### src/rtl/hazard_ctrl.sv
// Hazard and sequencing controller for the 5-stage RV32I pipeline: load-use bubbles, redirect flushes,
// memory-wait freeze with timeout abort, and EX forwarding selects. Define HAZARD_PERF_CNT_EN for event counters.
module hazard_ctrl #(
  parameter int MEM_TIMEOUT = 16,
  parameter int CNT_W       = 32
) (
  input  logic             i_clk,
  input  logic             i_reset,
  input  logic [4:0]       i_id_rs1_addr,
  input  logic [4:0]       i_id_rs2_addr,
  input  logic             i_id_rs1_used,
  input  logic             i_id_rs2_used,
  input  logic [4:0]       i_ex_rs1_addr,
  input  logic [4:0]       i_ex_rs2_addr,
  input  logic [4:0]       i_ex_rd_addr,
  input  logic             i_ex_is_load,
  input  logic             i_ex_redirect,
  input  logic [4:0]       i_mem_rd_addr,
  input  logic             i_mem_rd_wren,
  input  logic [4:0]       i_wb_rd_addr,
  input  logic             i_wb_rd_wren,
  input  logic             i_mem_req,
  input  logic             i_mem_ack,
  output logic             o_stall_if,
  output logic             o_stall_id,
  output logic             o_stall_ex,
  output logic             o_stall_mem,
  output logic             o_flush_id,
  output logic             o_flush_ex,
  output logic [1:0]       o_fwd_a_sel,
  output logic [1:0]       o_fwd_b_sel,
`ifdef HAZARD_PERF_CNT_EN
  output logic [CNT_W-1:0] o_stall_cnt,
  output logic [CNT_W-1:0] o_flush_cnt,
  output logic [CNT_W-1:0] o_wait_cnt,
`endif
  output logic             o_mem_err
);

  localparam int WCNT_W = (MEM_TIMEOUT > 2) ? $clog2(MEM_TIMEOUT) : 1;
  localparam logic [WCNT_W-1:0] WCNT_LAST = WCNT_W'(MEM_TIMEOUT - 1);

  typedef enum logic [1:0] {RUN, MEM_WAIT, ERR} state_e;

  state_e              state_q, state_d;
  logic [WCNT_W-1:0]   wcnt_q, wcnt_d;
  logic                freeze, load_use, redirect_app, load_use_app;

  always_comb begin
    state_d = state_q;
    wcnt_d  = wcnt_q;
    case (state_q)
      RUN: begin
        if (i_mem_req && !i_mem_ack) begin
          state_d = MEM_WAIT;
          wcnt_d  = '0;
        end
      end
      MEM_WAIT: begin
        if (i_mem_ack)                state_d = RUN;
        else if (wcnt_q == WCNT_LAST) state_d = ERR;
        else                          wcnt_d  = wcnt_q + 1'b1;
      end
      ERR:     state_d = RUN;
      default: state_d = RUN;
    endcase
  end

  always_ff @(posedge i_clk) begin
    if (i_reset) begin
      state_q <= RUN;
      wcnt_q  <= '0;
    end else begin
      state_q <= state_d;
      wcnt_q  <= wcnt_d;
    end
  end

  // Freeze is combinational so an ack releases the pipeline in the same cycle it arrives.
  assign freeze = !i_reset && (((state_q == RUN) && i_mem_req && !i_mem_ack) ||
                               ((state_q == MEM_WAIT) && !i_mem_ack));

  assign load_use = i_ex_is_load && (i_ex_rd_addr != 5'd0) &&
                    ((i_id_rs1_used && (i_id_rs1_addr == i_ex_rd_addr)) ||
                     (i_id_rs2_used && (i_id_rs2_addr == i_ex_rd_addr)));

  assign redirect_app = !i_reset && !freeze && i_ex_redirect;
  assign load_use_app = !i_reset && !freeze && !i_ex_redirect && load_use;

  always_comb begin
    o_stall_if  = freeze || load_use_app;
    o_stall_id  = freeze || load_use_app;
    o_stall_ex  = freeze;
    o_stall_mem = freeze;
    o_flush_id  = redirect_app;
    o_flush_ex  = redirect_app || load_use_app;
  end

  assign o_mem_err = !i_reset && (state_q == ERR);

  // MEM result is younger than WB, so it wins; x0 is hardwired zero and never forwarded.
  function automatic logic [1:0] fwd_sel(input logic [4:0] rs);
    if (i_mem_rd_wren && (i_mem_rd_addr != 5'd0) && (i_mem_rd_addr == rs))   return 2'b01;
    else if (i_wb_rd_wren && (i_wb_rd_addr != 5'd0) && (i_wb_rd_addr == rs)) return 2'b10;
    else                                                                      return 2'b00;
  endfunction

  assign o_fwd_a_sel = i_reset ? 2'b00 : fwd_sel(i_ex_rs1_addr);
  assign o_fwd_b_sel = i_reset ? 2'b00 : fwd_sel(i_ex_rs2_addr);

`ifdef HAZARD_PERF_CNT_EN
  logic [CNT_W-1:0] stall_cnt_q, flush_cnt_q, wait_cnt_q;

  always_ff @(posedge i_clk) begin
    if (i_reset) begin
      stall_cnt_q <= '0;
      flush_cnt_q <= '0;
      wait_cnt_q  <= '0;
    end else begin
      if (load_use_app) stall_cnt_q <= stall_cnt_q + 1'b1;
      if (redirect_app) flush_cnt_q <= flush_cnt_q + 1'b1;
      if (freeze)       wait_cnt_q  <= wait_cnt_q + 1'b1;
    end
  end

  assign o_stall_cnt = stall_cnt_q;
  assign o_flush_cnt = flush_cnt_q;
  assign o_wait_cnt  = wait_cnt_q;
`endif

endmodule
### config.mk
export PLATFORM = asap7
export DESIGN_NAME = hazard_ctrl
export DESIGN_NICKNAME = d
export VERILOG_FILES = /design/src/rtl/hazard_ctrl.sv
export SDC_FILE = /design/constraint.sdc
export NUM_CORES = 1
export LEC_CHECK = 0
export BUFFER_PORTS_ARGS = -buffer_cell BUFx3_ASAP7_75t_R
export CORE_MARGIN = 1
export CORE_UTILIZATION = 46
export CORNER = BC
export DETAILED_ROUTE_END_ITERATION = 8
export MAX_ROUTING_LAYER = M5
export PLACE_DENSITY = 0.82
export SYNTH_ARGS = -nofsm -noshare
export SYNTH_HDL_FRONTEND = slang
export SYNTH_SLANG_ARGS = --single-unit
### constraint.sdc
# times in ps, capacitances in fF
create_clock -name i_clk -period 170 [get_ports i_clk]
set_input_delay 8.5 -clock i_clk [delete_from_list [all_inputs] [get_ports i_clk]]
set_output_delay 8.5 -clock i_clk [all_outputs]
set_load 5 [all_outputs]
* Yosys cells after proc, flatten, opt, wreduce, memory -nomap -nowiden *
Index checks and enable logic that the tools add are counted.

operators by class
  multiplexer cells = 14
  add/sub/neg operators = 1
  $lt $le $gt $ge = 0
  shifts and indexed selects = 0
  $mul = 0
  reduce and logical (&&, ||, !) cells = 35
  bitwise operators = 0
  equal/unequal tests = 13
  divide/modulo/power cells = 0

operator list
  operator                                                                count
  5-bit equality test                                                     6
  1-bit logical AND                                                       20
  2-bit two-way mux                                                       9
  5-bit nonzero test                                                      3
  4-bit two-way mux                                                       3
  4-bit one-hot mux with 2 select lines                                   1
  2-bit != test (second input constant)                                   3
  4-bit by 1-bit adder with 4-bit output (second input constant)          1
  4-bit equality test (second input constant)                             1
  1-bit zero test                                                         4
  1-bit logical OR                                                        4
  2-bit one-hot mux with 2 select lines                                   1
  4-bit AND reduction                                                     1
  3-bit != test (second input constant)                                   1
  2-bit by 1-bit equality test with 1-bit output (second input constant)  1
  2-bit equality test (second input constant)                             1
  2-bit zero test                                                         1
  2-bit AND reduction                                                     1
  2-bit nonzero test                                                      1

storage, ports and cells
  memories kept = 0
  memory bits (read-only) = 0
  memory bits (writable) = 0
  register bits = 6
  bits in latches = 0

* Depth between registers and ports, before layout *
Gate-level depths: netlist of run 1.

  depth after elaboration = 10
  mapped depth = 5
  mapped depth without buffers = 4

* Worst setup path before layout of run 1 *
No wires, ideal clock.

  kind = reg-to-output
  start = register state_q[0]
  end = output o_stall_if
  slack = 0.9 ps
  cell stages (with the launch flop) = 5
  data arrival time = 160.6 ps
  buffers on the path = 1
  data required time = 161.5 ps
  path through = DFFHQNx1 AO211x2 NOR2x1 AO21x1 BUFx2

between the ends
  longest elaborated chain between the ends = 10
  elaborated cells between the ends (all ways) = 12

RTL lines
  what                            line  text
  start, declared                 45    state_e state_q, state_d;
  start signal, assigned          74    state_q <= state_d;
  2-bit zero test                 80    assign freeze = !i_reset && (((state_q == RUN) && i_mem_req && !i_mem_ack) ||
  1-bit logical AND (2 in a row)  80
  1-bit logical OR (*)            80
  1-bit logical AND (*)           80
  named net o_stall_ex            26    output logic o_stall_ex,
  1-bit zero test                 88    assign load_use_app = !i_reset && !freeze && !i_ex_redirect && load_use;
  1-bit logical AND (3 in a row)  88
  1-bit logical OR (*)            n/a
  end, declared                   24    output logic o_stall_if,

The timed path passes the listed nets; every way through them passes the cells marked *.

* Worst setup path after layout of run 1 *
  start = register state_q[1]
  end = output o_stall_id

between the ends
  longest elaborated chain between the ends = 10
  elaborated cells between the ends (all ways) = 12

RTL lines
  what                            line  text
  2-bit zero test                 80
  1-bit logical AND (2 in a row)  80
  1-bit logical OR (*)            80
  1-bit logical AND (*)           80
  1-bit zero test                 88
  1-bit logical AND (3 in a row)  88
  1-bit logical OR (*)            92    o_stall_id = freeze || load_use_app;
  end, declared                   25    output logic o_stall_id,

Every way passes the cells marked *; elsewhere a longest branch is shown, timed or not.

==> results of run 1 <==
-- worst min-delay path, delay by kind of cell --
| family | cells | cell delay (ps) |
|---|---|---|
| compound gates | 1 | 8 |
| buf+inv | 2 | 30 |
-- worst max path at each step --
stage                       endpoint  startpoint  cells after the start  slack (ps)
after global placement     wcnt_q[0]   wcnt_q[0]                      4          30
after floorplan           o_stall_if  state_q[0]                      4         0.9
after detailed placement  o_stall_id  state_q[1]                      5          28
after CTS                 o_stall_id  state_q[1]                      5           4
after global routing      o_stall_if  state_q[1]                      5         0.9
final                     o_stall_id  state_q[1]                      5           6
-- cell families (layout without fill, tap and decap cells) --
group / count (synthesis) / in the layout
buffers and inverters: 11 / 71
AO/OA/AOI/OAI: 12 / 12
XOR/XNOR: 30 / 30
AND/OR/NAND/NOR: 38 / 38
flip-flops: 6 / 6
-- power groups by stage --
stage	combinational, µW	sequential (µW)	clock [µW]
after floorplan	72.5	57.6	0
final	120	55.7	43.0
after detailed placement	120	57.0	0
after CTS	120	55.6	43.4
after global routing	124	55.6	45.9
after global placement	119	57.0	0
-- repair_timing --
| action | CTS | global route |
|---|---|---|
| hold buffers | 1 | 0 |
| hold endpoints to repair | 3 | 0 |
| gates resized for setup | 1 | 0 |
| setup endpoints to repair | 2 | 2 |
| setup buffers | 0 | 1 |
-- Yosys cell counts (all sizes together) (2+ instances only) --
cell     n
AND4     8
AOI21    3
OR5      2
BUF      3
DFFHQN   6
OR3      7
XOR2    10
INV      8
OR4      7
OA21     4
NAND2    3
XNOR2   20
AO21     2
NOR2     4
AND3     5
-- cell usage in the layout (no fill, tap or decap), drive strengths merged, types with 2 or more instances in the layout --
cell,netlist,routed
OR3,7,7
NAND2,3,3
OA21,4,4
XOR2,10,10
AND4,8,8
NOR2,4,4
OR4,7,7
AO21,2,2
AOI21,3,3
XNOR2,20,20
DFFHQN,6,6
BUF,3,63
OR5,2,2
INV,8,8
AND3,5,5
-- state kept, by name, summed over array words and instances (netlist names) --
signal,count
wcnt_q,4
state_q,2
-- through the flow --
step | total power [µW] | setup WS, ps | cell area, µm² | utilization [%] | std cells
after global placement | 176 | 30.3 | 18.4 | 69.2 | 190
final | 219 | 5.99 | 18.8 | 70.7 | 195
after detailed placement | 177 | 27.7 | 18.4 | 69.2 | 190
after floorplan | 130 | 0.864 | 12.6 | - | 97
after global routing | 225 | 0.898 | 18.8 | 70.7 | 195
after CTS | 219 | 4.30 | 18.7 | 70.4 | 194
-- routing by layer --
layer | up-vias | routed length, µm
M7 | - | 0
M6 | 0 | 0
M5 | 0 | 16
M4 | 16 | 44
M3 | 84 | 128
M2 | 584 | 115
M1 | 464 | -
-- area by class of cell --
class | instances | area [µm²]
sequential | 6 | 1.75
timing repair buffer | 60 | 5.23
tap | 38 | 1.11
inverter | 8 | 0.467
multi-input combinational | 80 | 10.0
clock buffer | 3 | 0.219
fill | 146 | 7.79
==> results.yml, run 1 <==
timing:
  max-slew-margin-rel_pct: 88.7
  rsz_0062_raised_after_global_routing: "no"
  timing.hold.ws_ps: 9.11
  timing.setup.tns_ps: 0
  fmax_mhz: 6100
  finalCriticalPeriod_ps: 164
  drv_slew: 0
  hold_violation_total_from_the_final_report: 0
  post-route-period-util_pct: 96.5
  final.setup_skew_ps: 1.70
  report.final.setup_viol: 0
  timing_worst_slew_pin_value_ps: 36.2
detailed_routing:
  via_to_cell_ratio: 5.89
  wire_per_inst_um: 1.56
  route.vias.total: 1148
  ant_nets: 0
  post-route-drc-count: 0
  drtIter0Drc: 0
  drt_first_pass_iters: 1
  wirelength_um: 305
synth:
  syn_area_cell_um2: 0.130
  syn_inst: 97
  synth-seq-cells: 6
  post_synth_num_cell_types: 24
  synthXorXnorAreaFrac_pct: 38.1
  synthFlopType: "DFFHQNx1_ASAP7_75t_R"
  synth_top_area_share_pct: 25.4
  synth_top_cells_by_area: "XNOR2x2_ASAP7_75t_R, DFFHQNx1_ASAP7_75t_R, XOR2x2_ASAP7_75t_R, OR4x1_ASAP7_75t_R, OR3x1_ASAP7_75t_R"
  synthesis.area_um2: 12.6
  post-synth-top-area-cell: "XNOR2x2_ASAP7_75t_R"
  synth_sequential_area_ratio_pct: 13.8
  synth-async-reset-ratio_pct: 0
  synthesis.yosys.warnings: 1
  area_fraction_in_compound_gates_after_synthesis_pct: 11.5
  post_synth_and_or_nand_nor_area_fraction_pct: 29.8
  mappedNetlistNets: 142
  dominant_combinational_cell_family_by_area_after_synthesis: "XOR/XNOR gates"
  synth_fa_ha_area_share_pct: 0
critical_path:
  path_max_fanout: 4
  timing.critical_path.slowest_cell_delay_ps: 42
  worst_reg2reg_startpoint: "wcnt_q[0]"
  setup.worst_path.end_class: "output port"
  regToRegSetupSlack_ps: 30
  setup.worst_path.class: "flop to output port"
  worstPathRequired_ps: 162
  critical_path.n_buffers_inverters: 2
  cp_top_family: "compound AO/OA/AOI/OAI gates"
  worst_setup_start_kind: "flop"
  crit_slowest_cell: "DFFHQNx1_ASAP7_75t_R"
  critical_path_cell_by_cell: "INVx2 > AO211x2 > NOR2x1 > AO21x1 > BUFx3"
  arrival_time_at_the_worst_endpoint_ps: 156
  worst_r2r_path_depth: 4
  reg2reg_to: "wcnt_q[0]"
cts:
  clockRootBuffer: "BUFx2_ASAP7_75t_R"
  path_clk_slew_ps: 10
  ctsLongestPathBuffers: 2
  clkSinkCount: 6
  htree_num_levels: 1
  insertion_delay_ps: 27
  tritoncts.num_buffers: 3
  cts_tree: "done"
worst_hold_path:
  worst_hold_startpoint: "i_reset"
  holdPathEnd: "wcnt_q[0]"
  worst_hold_path_type: "input port to flop"
  min_delay_path_depth: 3
global_routing:
  m2_layer_usage_reported_by_global_route_pct: 16.0
  grtUsageTotal_pct: 9.38
  grt-busiest-layer: "M2"
  grt_pass1_wl_um: 485
  groute.layer.m3.usage_pct: 13.9
  grt_overflow_total: 0
  number_of_global_route_vias_before_repair: 1159
  grt_util_m4_pct: 2.52
  pin_count_of_the_biggest_net_entering_global_routing: 10
layout:
  layout.nets: 204
  diodes: 0
  fraction_of_layout_cells_with_a_size_suffix_above_1_pct: 67.5
  syn_to_final_growth_pct: 48.8
pwr:
  vdd_drop_max_uv: 4230
  power_report.internal_total_uw: 156
  powerDensity_nw_per_um2: 11600
  combPwrFrac_pct: 54.9
  total_switching_power_uw: 62.4
  p_leak_uw: 0.0139
  p_seq_share_pct: 25.4
  switching_share_pct: 28.5
  share_clk_of_total_power_pct: 19.7
die:
  floorplan.die.width_um: 7.24
  design.die.area_um2: 52.4
  standard_cell_rows: 19
  initial_utilization_pct: 47.5
  dieHeight_um: 7.24
  io-pin-count: 56
  core_um2: 26.6
placed_design:
  placed_wire_length_estimate_after_detailed_placement_um: 271
  place.gp.congestion: 0.573
  io_buffers: 55
run:
  max_cap_viol_count: 0
outcome:
  status: "completed"
(Power assumes the default switching activity.)
==> run 2: changes to the inputs <==
--- a/config.mk
+++ b/config.mk
@@ -8,9 +8,10 @@
 export BUFFER_PORTS_ARGS = -buffer_cell BUFx3_ASAP7_75t_R
 export CORE_MARGIN = 1
-export CORE_UTILIZATION = 46
+export CORE_UTILIZATION = 47
 export CORNER = BC
+export CTS_BUF_LIST = BUFx8_ASAP7_75t_R
 export DETAILED_ROUTE_END_ITERATION = 8
 export MAX_ROUTING_LAYER = M5
-export PLACE_DENSITY = 0.82
+export PLACE_DENSITY = 0.83
 export SYNTH_ARGS = -nofsm -noshare
 export SYNTH_HDL_FRONTEND = slang
==> constraint.sdc (replaced) <==
# times in ps, capacitances in fF
create_clock -name i_clk -period 170 [get_ports i_clk]
set_input_delay 17 -clock i_clk [delete_from_list [all_inputs] [get_ports i_clk]]
set_output_delay 17 -clock i_clk [all_outputs]
set_load 5 [all_outputs]
==> run 2 against run 1 <==
  * The flow now finishes with violations (setup timing)
  * Non-clock buffer count rose by 2
  * Global-route usage is 1.4 points higher
  * Critical path depth stayed put
  * Final cell count unchanged
  * Sequential power hardly changed
  * Sequential share of layout area decreased by 0.30 points
  * Flip-flop and latch count unchanged
  * Die area fell by 1.5%
  * Power up 29%
  * Critical endpoint is now o_flush_ex
  * Largest cell class unchanged
  * Largest power group unchanged
  * Highest routed layer unchanged
==> results.yml, run 2 (synthesized netlist as in run 1, its figures left out) <==
cts:
  cts_tree: "done"
  insertion_delay_ps: 31
  clockRootBuffer: "BUFx8_ASAP7_75t_R"
  htree_num_levels: 1
  clkSinkCount: 6
  ctsLongestPathBuffers: 2
  tritoncts.num_buffers: 3
  path_clk_slew_ps: 7
  cts.hold.buffers_added: 0
layout:
  layout.cells.most_common: "BUFx3_ASAP7_75t_R"
  regMostFlops: "wcnt_q"
  layout.nets: 206
  diodes: 0
  multi_input_area_um2: 10.1
  most-common-layout-cells: "BUFx3_ASAP7_75t_R, XNOR2x2_ASAP7_75t_R, XOR2x2_ASAP7_75t_R"
  regArea_um2: 1.75
  filler_cell_count: 130
  fraction_of_layout_cells_with_a_size_suffix_above_1_pct: 69.2
  largest_register_ffs: 4
  largest_registers: "wcnt_q (4), state_q (2)"
  syn_to_final_growth_pct: 53.7
timing:
  drv_slew: 0
  postLayoutSetupSlackWorst_ps: -5.00
  final.setup_skew_ps: 0.528
  timing_worst_slew_pin_value_ps: 34.6
  fmax_mhz: 5710
  max-slew-margin-rel_pct: 89.2
  rsz_0062_raised_after_global_routing: "yes"
  hold_violation_total_from_the_final_report: 0
  finalCriticalPeriod_ps: 175
  post-route-period-util_pct: 103
  report.final.setup_viol: 3
  timing.hold.ws_ps: 6.31
  timing.setup.tns_ps: -6.90
critical_path:
  critical_path_cell_by_cell: "INVx2 > AO211x2 > AND3x1 > AO21x1 > BUFx3"
  setup.worst_path.class: "flop to output port"
  arrival_time_at_the_worst_endpoint_ps: 158
  worstPathRequired_ps: 153
  regToRegSetupSlack_ps: 27
  path_max_fanout: 4
  timing.critical_path.slowest_cell_delay_ps: 41
  worst_setup_start_kind: "flop"
  setup.worst_path.end_class: "output port"
  crit_slowest_cell: "DFFHQNx1_ASAP7_75t_R"
pwr:
  total_switching_power_uw: 66.5
  share_clk_of_total_power_pct: 36.0
  total_power_uw: 282
  power_report.internal_total_uw: 215
  switching_share_pct: 23.6
  combPwrFrac_pct: 44.1
  powerDensity_nw_per_um2: 14500
  p_leak_uw: 0.0146
  p_seq_share_pct: 19.9
  vdd_drop_max_uv: 14100
placed_design:
  place.gp.congestion: 0.571
  placed_wire_length_estimate_after_detailed_placement_um: 281
  io_buffers: 55
detailed_routing:
  wirelength_um: 326
  drt_first_pass_iters: 1
  via_to_cell_ratio: 6.18
  wire_per_inst_um: 1.67
  drtIter0Drc: 0
  ant_nets: 0
  post-route-drc-count: 0
  route.vias.total: 1205
global_routing:
  grt_overflow_total: 0
  pin_count_of_the_biggest_net_entering_global_routing: 9
  number_of_global_route_vias_before_repair: 1213
  grtUsageTotal_pct: 10.7
  grt_pass1_wl_um: 540
outcome:
  violations: "setup timing"
  status: "finished with violations"
die:
  design.die.area_um2: 51.6
  dieHeight_um: 7.19
  core_um2: 24.9
  standard_cell_rows: 18
  io-pin-count: 56
  initial_utilization_pct: 50.7
  floorplan.die.width_um: 7.19
run:
  max_cap_viol_count: 0
worst_hold_path:
  worst_hold_path_type: "input port to flop"
==> run 2: changes by cell type in the layout (fill, tap and decap cells not counted), sizes merged <==
cell  previous run  this run
BUF             63        65
==> run 2: per-layer routing <==
layer,share of wire (%),wire length (µm),vias to the layer above,track usage [%]
M7,0,0,-,-
M6,0,0,0,-
M5,9.5,31,0,5.61
M4,10,33,28,3.85
M3,48,155,93,16.9
M2,33,106,615,14.1
M1,-,-,469,-
==> run 2: path summary, 6_finish.rpt <==
check | start | end | cells past startpoint
worst min register to register | wcnt_q[3] | wcnt_q[3] | 1
worst max register to register | wcnt_q[0] | wcnt_q[2] | 4
worst max-delay path | state_q[1] | o_flush_ex | 5
worst min-delay path | i_reset | state_q[0] | 3
==> run 2: metrics by stage <==
step | std cells | area [µm²] | util [%] | setup WS (ps)
6_report | 195 | 19.4 | 78.0 | -5.00
5_1_grt | 195 | 19.4 | 78.0 | -7.00
4_1_cts | 195 | 19.4 | 78.0 | -4.77
3_5_place_dp | 189 | 18.5 | 74.3 | 18.9
3_3_place_gp | 189 | 18.5 | 74.3 | 20.8
2_1_floorplan | 97 | 12.7 | - | 5.30
==> run 2: repair_timing <==
item | 4_1_cts | 5_1_grt
endpoints found under the setup margin | 4 | 3
gates resized for setup | 5 | 0
setup buffers | 3 | 0
pin swaps | 1 | 1
==> run 2: cell type report <==
class / instances / area share, %
well taps: 36 / 5.40
inverters: 8 / 2.40
clock buffers: 3 / 2.70
flip-flops and latches: 6 / 9.00
multi-input cells: 80 / 52.0
repair buffers: 62 / 28.5
==> run 2: power by group through the flow <==
| stage | Sequential (µW) | Combinational [µW] | Clock [µW] |
|---|---|---|---|
| after floorplan | 57.6 | 73.2 | 0 |
| after detailed placement | 57.0 | 121 | 0 |
| after global routing | 55.9 | 128 | 105 |
| after global placement | 57.0 | 120 | 0 |
| after CTS | 55.9 | 124 | 102 |
| final | 55.9 | 124 | 101 |
==> run 2: critical path, delay by kind of cell, from the launching register on <==
family / cells / cell delay (ps)
compound gates: 2 / 36
buf+inv: 2 / 26
flops: 1 / 41
simple gates: 1 / 22
==> run 3: changes to the inputs <==
MAX_ROUTING_LAYER = unset   (was M5)
==> run 3 against run 2 <==
  * The run still ends with setup timing unresolved
  * Setup slack better by 1.0 ps
  * Clock skew is 0.072 ps higher
  * Clock power hardly changed
  * Hold slack better by 0.31 ps
  * Critical path type unchanged
  * Global-route usage is 2.8 points lower
  * Flip-flop and latch count stayed put
==> results.yml, run 3 (synthesized netlist as in run 1, its figures left out) <==
outcome:
  status: "finished with violations"
  violations: "setup timing"
placed_design:
  pre_cts_slack_ps: 19.0
  dpl-instance-area_um2: 18.5
  io_buffers: 55
  placed_wire_length_estimate_after_detailed_placement_um: 283
  place.gp.congestion: 0.513
  placed_cells_incl_taps: 189
critical_path:
  crit_slowest_cell: "DFFHQNx1_ASAP7_75t_R"
  reg2reg_to: "wcnt_q[0]"
  worst_r2r_path_depth: 6
  worstPathRequired_ps: 153
  arrival_time_at_the_worst_endpoint_ps: 157
  worst_setup_start_kind: "flop"
  regToRegSetupSlack_ps: 23
  timing.critical_path.slowest_cell_delay_ps: 42
  critical_path.n_buffers_inverters: 2
  path_max_fanout: 4
  cp_top_family: "flip-flops"
  critical_path_cell_by_cell: "INVx2 > AO211x2 > AND3x1 > AO21x1 > BUFx3"
  setup.worst_path.class: "flop to output port"
  setup.worst_path.end_class: "output port"
  worst_reg2reg_startpoint: "state_q[1]"
timing:
  rsz_0062_raised_after_global_routing: "yes"
  final.setup_skew_ps: 0.599
  hold_violation_total_from_the_final_report: 0
  timing_worst_slew_pin_value_ps: 37.5
  postLayoutSetupSlackWorst_ps: -3.97
  report.final.setup_viol: 2
  post-route-period-util_pct: 102
  max-slew-margin-rel_pct: 88.3
  drv_slew: 0
  finalCriticalPeriod_ps: 174
  fmax_mhz: 5750
die:
  initial_utilization_pct: 50.7
  dieHeight_um: 7.19
  floorplan.die.width_um: 7.19
  core_um2: 24.9
  standard_cell_rows: 18
  io-pin-count: 56
  design.die.area_um2: 51.6
layout:
  most-common-layout-cells: "BUFx3_ASAP7_75t_R, XNOR2x2_ASAP7_75t_R, XOR2x2_ASAP7_75t_R"
  fraction_of_layout_cells_with_a_size_suffix_above_1_pct: 69.2
  largest_register_ffs: 4
  layout.cells.most_common: "BUFx3_ASAP7_75t_R"
  regMostFlops: "wcnt_q"
  filler_cell_count: 142
  layout.nets: 206
  diodes: 0
  largest_registers: "wcnt_q (4), state_q (2)"
  instances_no_fill: 195
  final_design_area_no_fill_um2: 19.4
  postLayoutCoreUtil_pct: 78.0
  syn_to_final_growth_pct: 53.7
detailed_routing:
  wl_m3_um: 149
  drt_first_pass_iters: 3
  wirelength_um: 318
  m4_wirelength_um: 36
  wire_per_inst_um: 1.63
  top_metal_used: "M5"
  route.vias.total: 1134
  drtIter0Drc: 13
  wirelength_m2_um: 98
  ant_nets: 0
  via_to_cell_ratio: 5.82
  post-route-drc-count: 0
pwr:
  vdd_drop_max_uv: 10400
  total_power_uw: 280
  p_leak_uw: 0.0146
  powerDensity_nw_per_um2: 14400
cts:
  insertion_delay_ps: 31
  tritoncts.num_buffers: 3
  path_clk_slew_ps: 7
  clkSinkCount: 6
  cts.hold.buffers_added: 0
  htree_num_levels: 1
  cts_tree: "done"
  clockRootBuffer: "BUFx8_ASAP7_75t_R"
  ctsLongestPathBuffers: 2
global_routing:
  number_of_global_route_vias_before_repair: 1245
  grt_overflow_total: 0
  pin_count_of_the_biggest_net_entering_global_routing: 9
  grtUsageTotal_pct: 7.95
  grt_pass1_wl_um: 520
worst_hold_path:
  holdPathEnd: "state_q[0]"
  min_delay_path_depth: 3
  worst_hold_startpoint: "i_reset"
  worst_hold_path_type: "input port to flop"
run:
  max_cap_viol_count: 0
-- run 3: cell counts in the layout (fill, tap and decap cells not counted) --
Identical to the previous run, type by type.
-- run 3: repair_timing --
item,4_1_cts,5_1_grt
setup buffers,2,1
gates resized for setup,5,0
pin swaps,1,1
setup endpoints to repair,4,3
-- run 3: where the power goes --
| group | internal, µW | switching (µW) |
|---|---|---|
| clock network | 79.4 | 21.9 |
| registers | 55.0 | 0.929 |
| logic | 80.0 | 43.1 |
-- run 3: layout make-up --
type                       instances  area [µm²]  area share (%)
inverter                           8       0.467            2.40
sequential                         6        1.75            9.00
tap                               36        1.05            5.40
timing repair buffer              62        5.54            28.5
multi-input combinational         80        10.1            52.0
clock buffer                       3       0.525            2.70
-- run 3: metal layers --
| metal | global-route usage, % | vias to the layer above |
|---|---|---|
| M7 | 0 | - |
| M6 | 0 | 0 |
| M5 | 5.53 | 0 |
| M4 | 4.10 | 28 |
| M3 | 16.6 | 95 |
| M2 | 12.8 | 543 |
| M1 | - | 468 |
-- run 3: worst reg2reg max path, delay by kind of cell (launching register included) --
kind | cells | stage delay (ps)
AOI/OAI and AO/OA | 1 | 8
buffers and inverters | 3 | 35
DFF | 1 | 43
and+or+nand+nor | 2 | 50
-- run 3: per-stage QoR --
stage          TNS (ps)  hold slack [ps]
2_1_floorplan         0             25.7
6_report          -4.34             6.62
4_1_cts           -4.41             6.19
3_3_place_gp          0             38.5
5_1_grt           -14.6             6.72
3_5_place_dp          0             38.6
-- run 3: how the worst max path moves through the flow --
stage,from,to,slack (ps),depth (start not counted)
3_3_place_gp,i_mem_rd_addr[4],o_fwd_b_sel[1],21,6
6_report,state_q[1],o_flush_ex,-4,5
3_5_place_dp,state_q[1],o_flush_ex,19,5
4_1_cts,state_q[1],o_flush_ex,-4,5
2_1_floorplan,state_q[0],o_stall_if,5,4
5_1_grt,state_q[1],o_flush_ex,-7,5
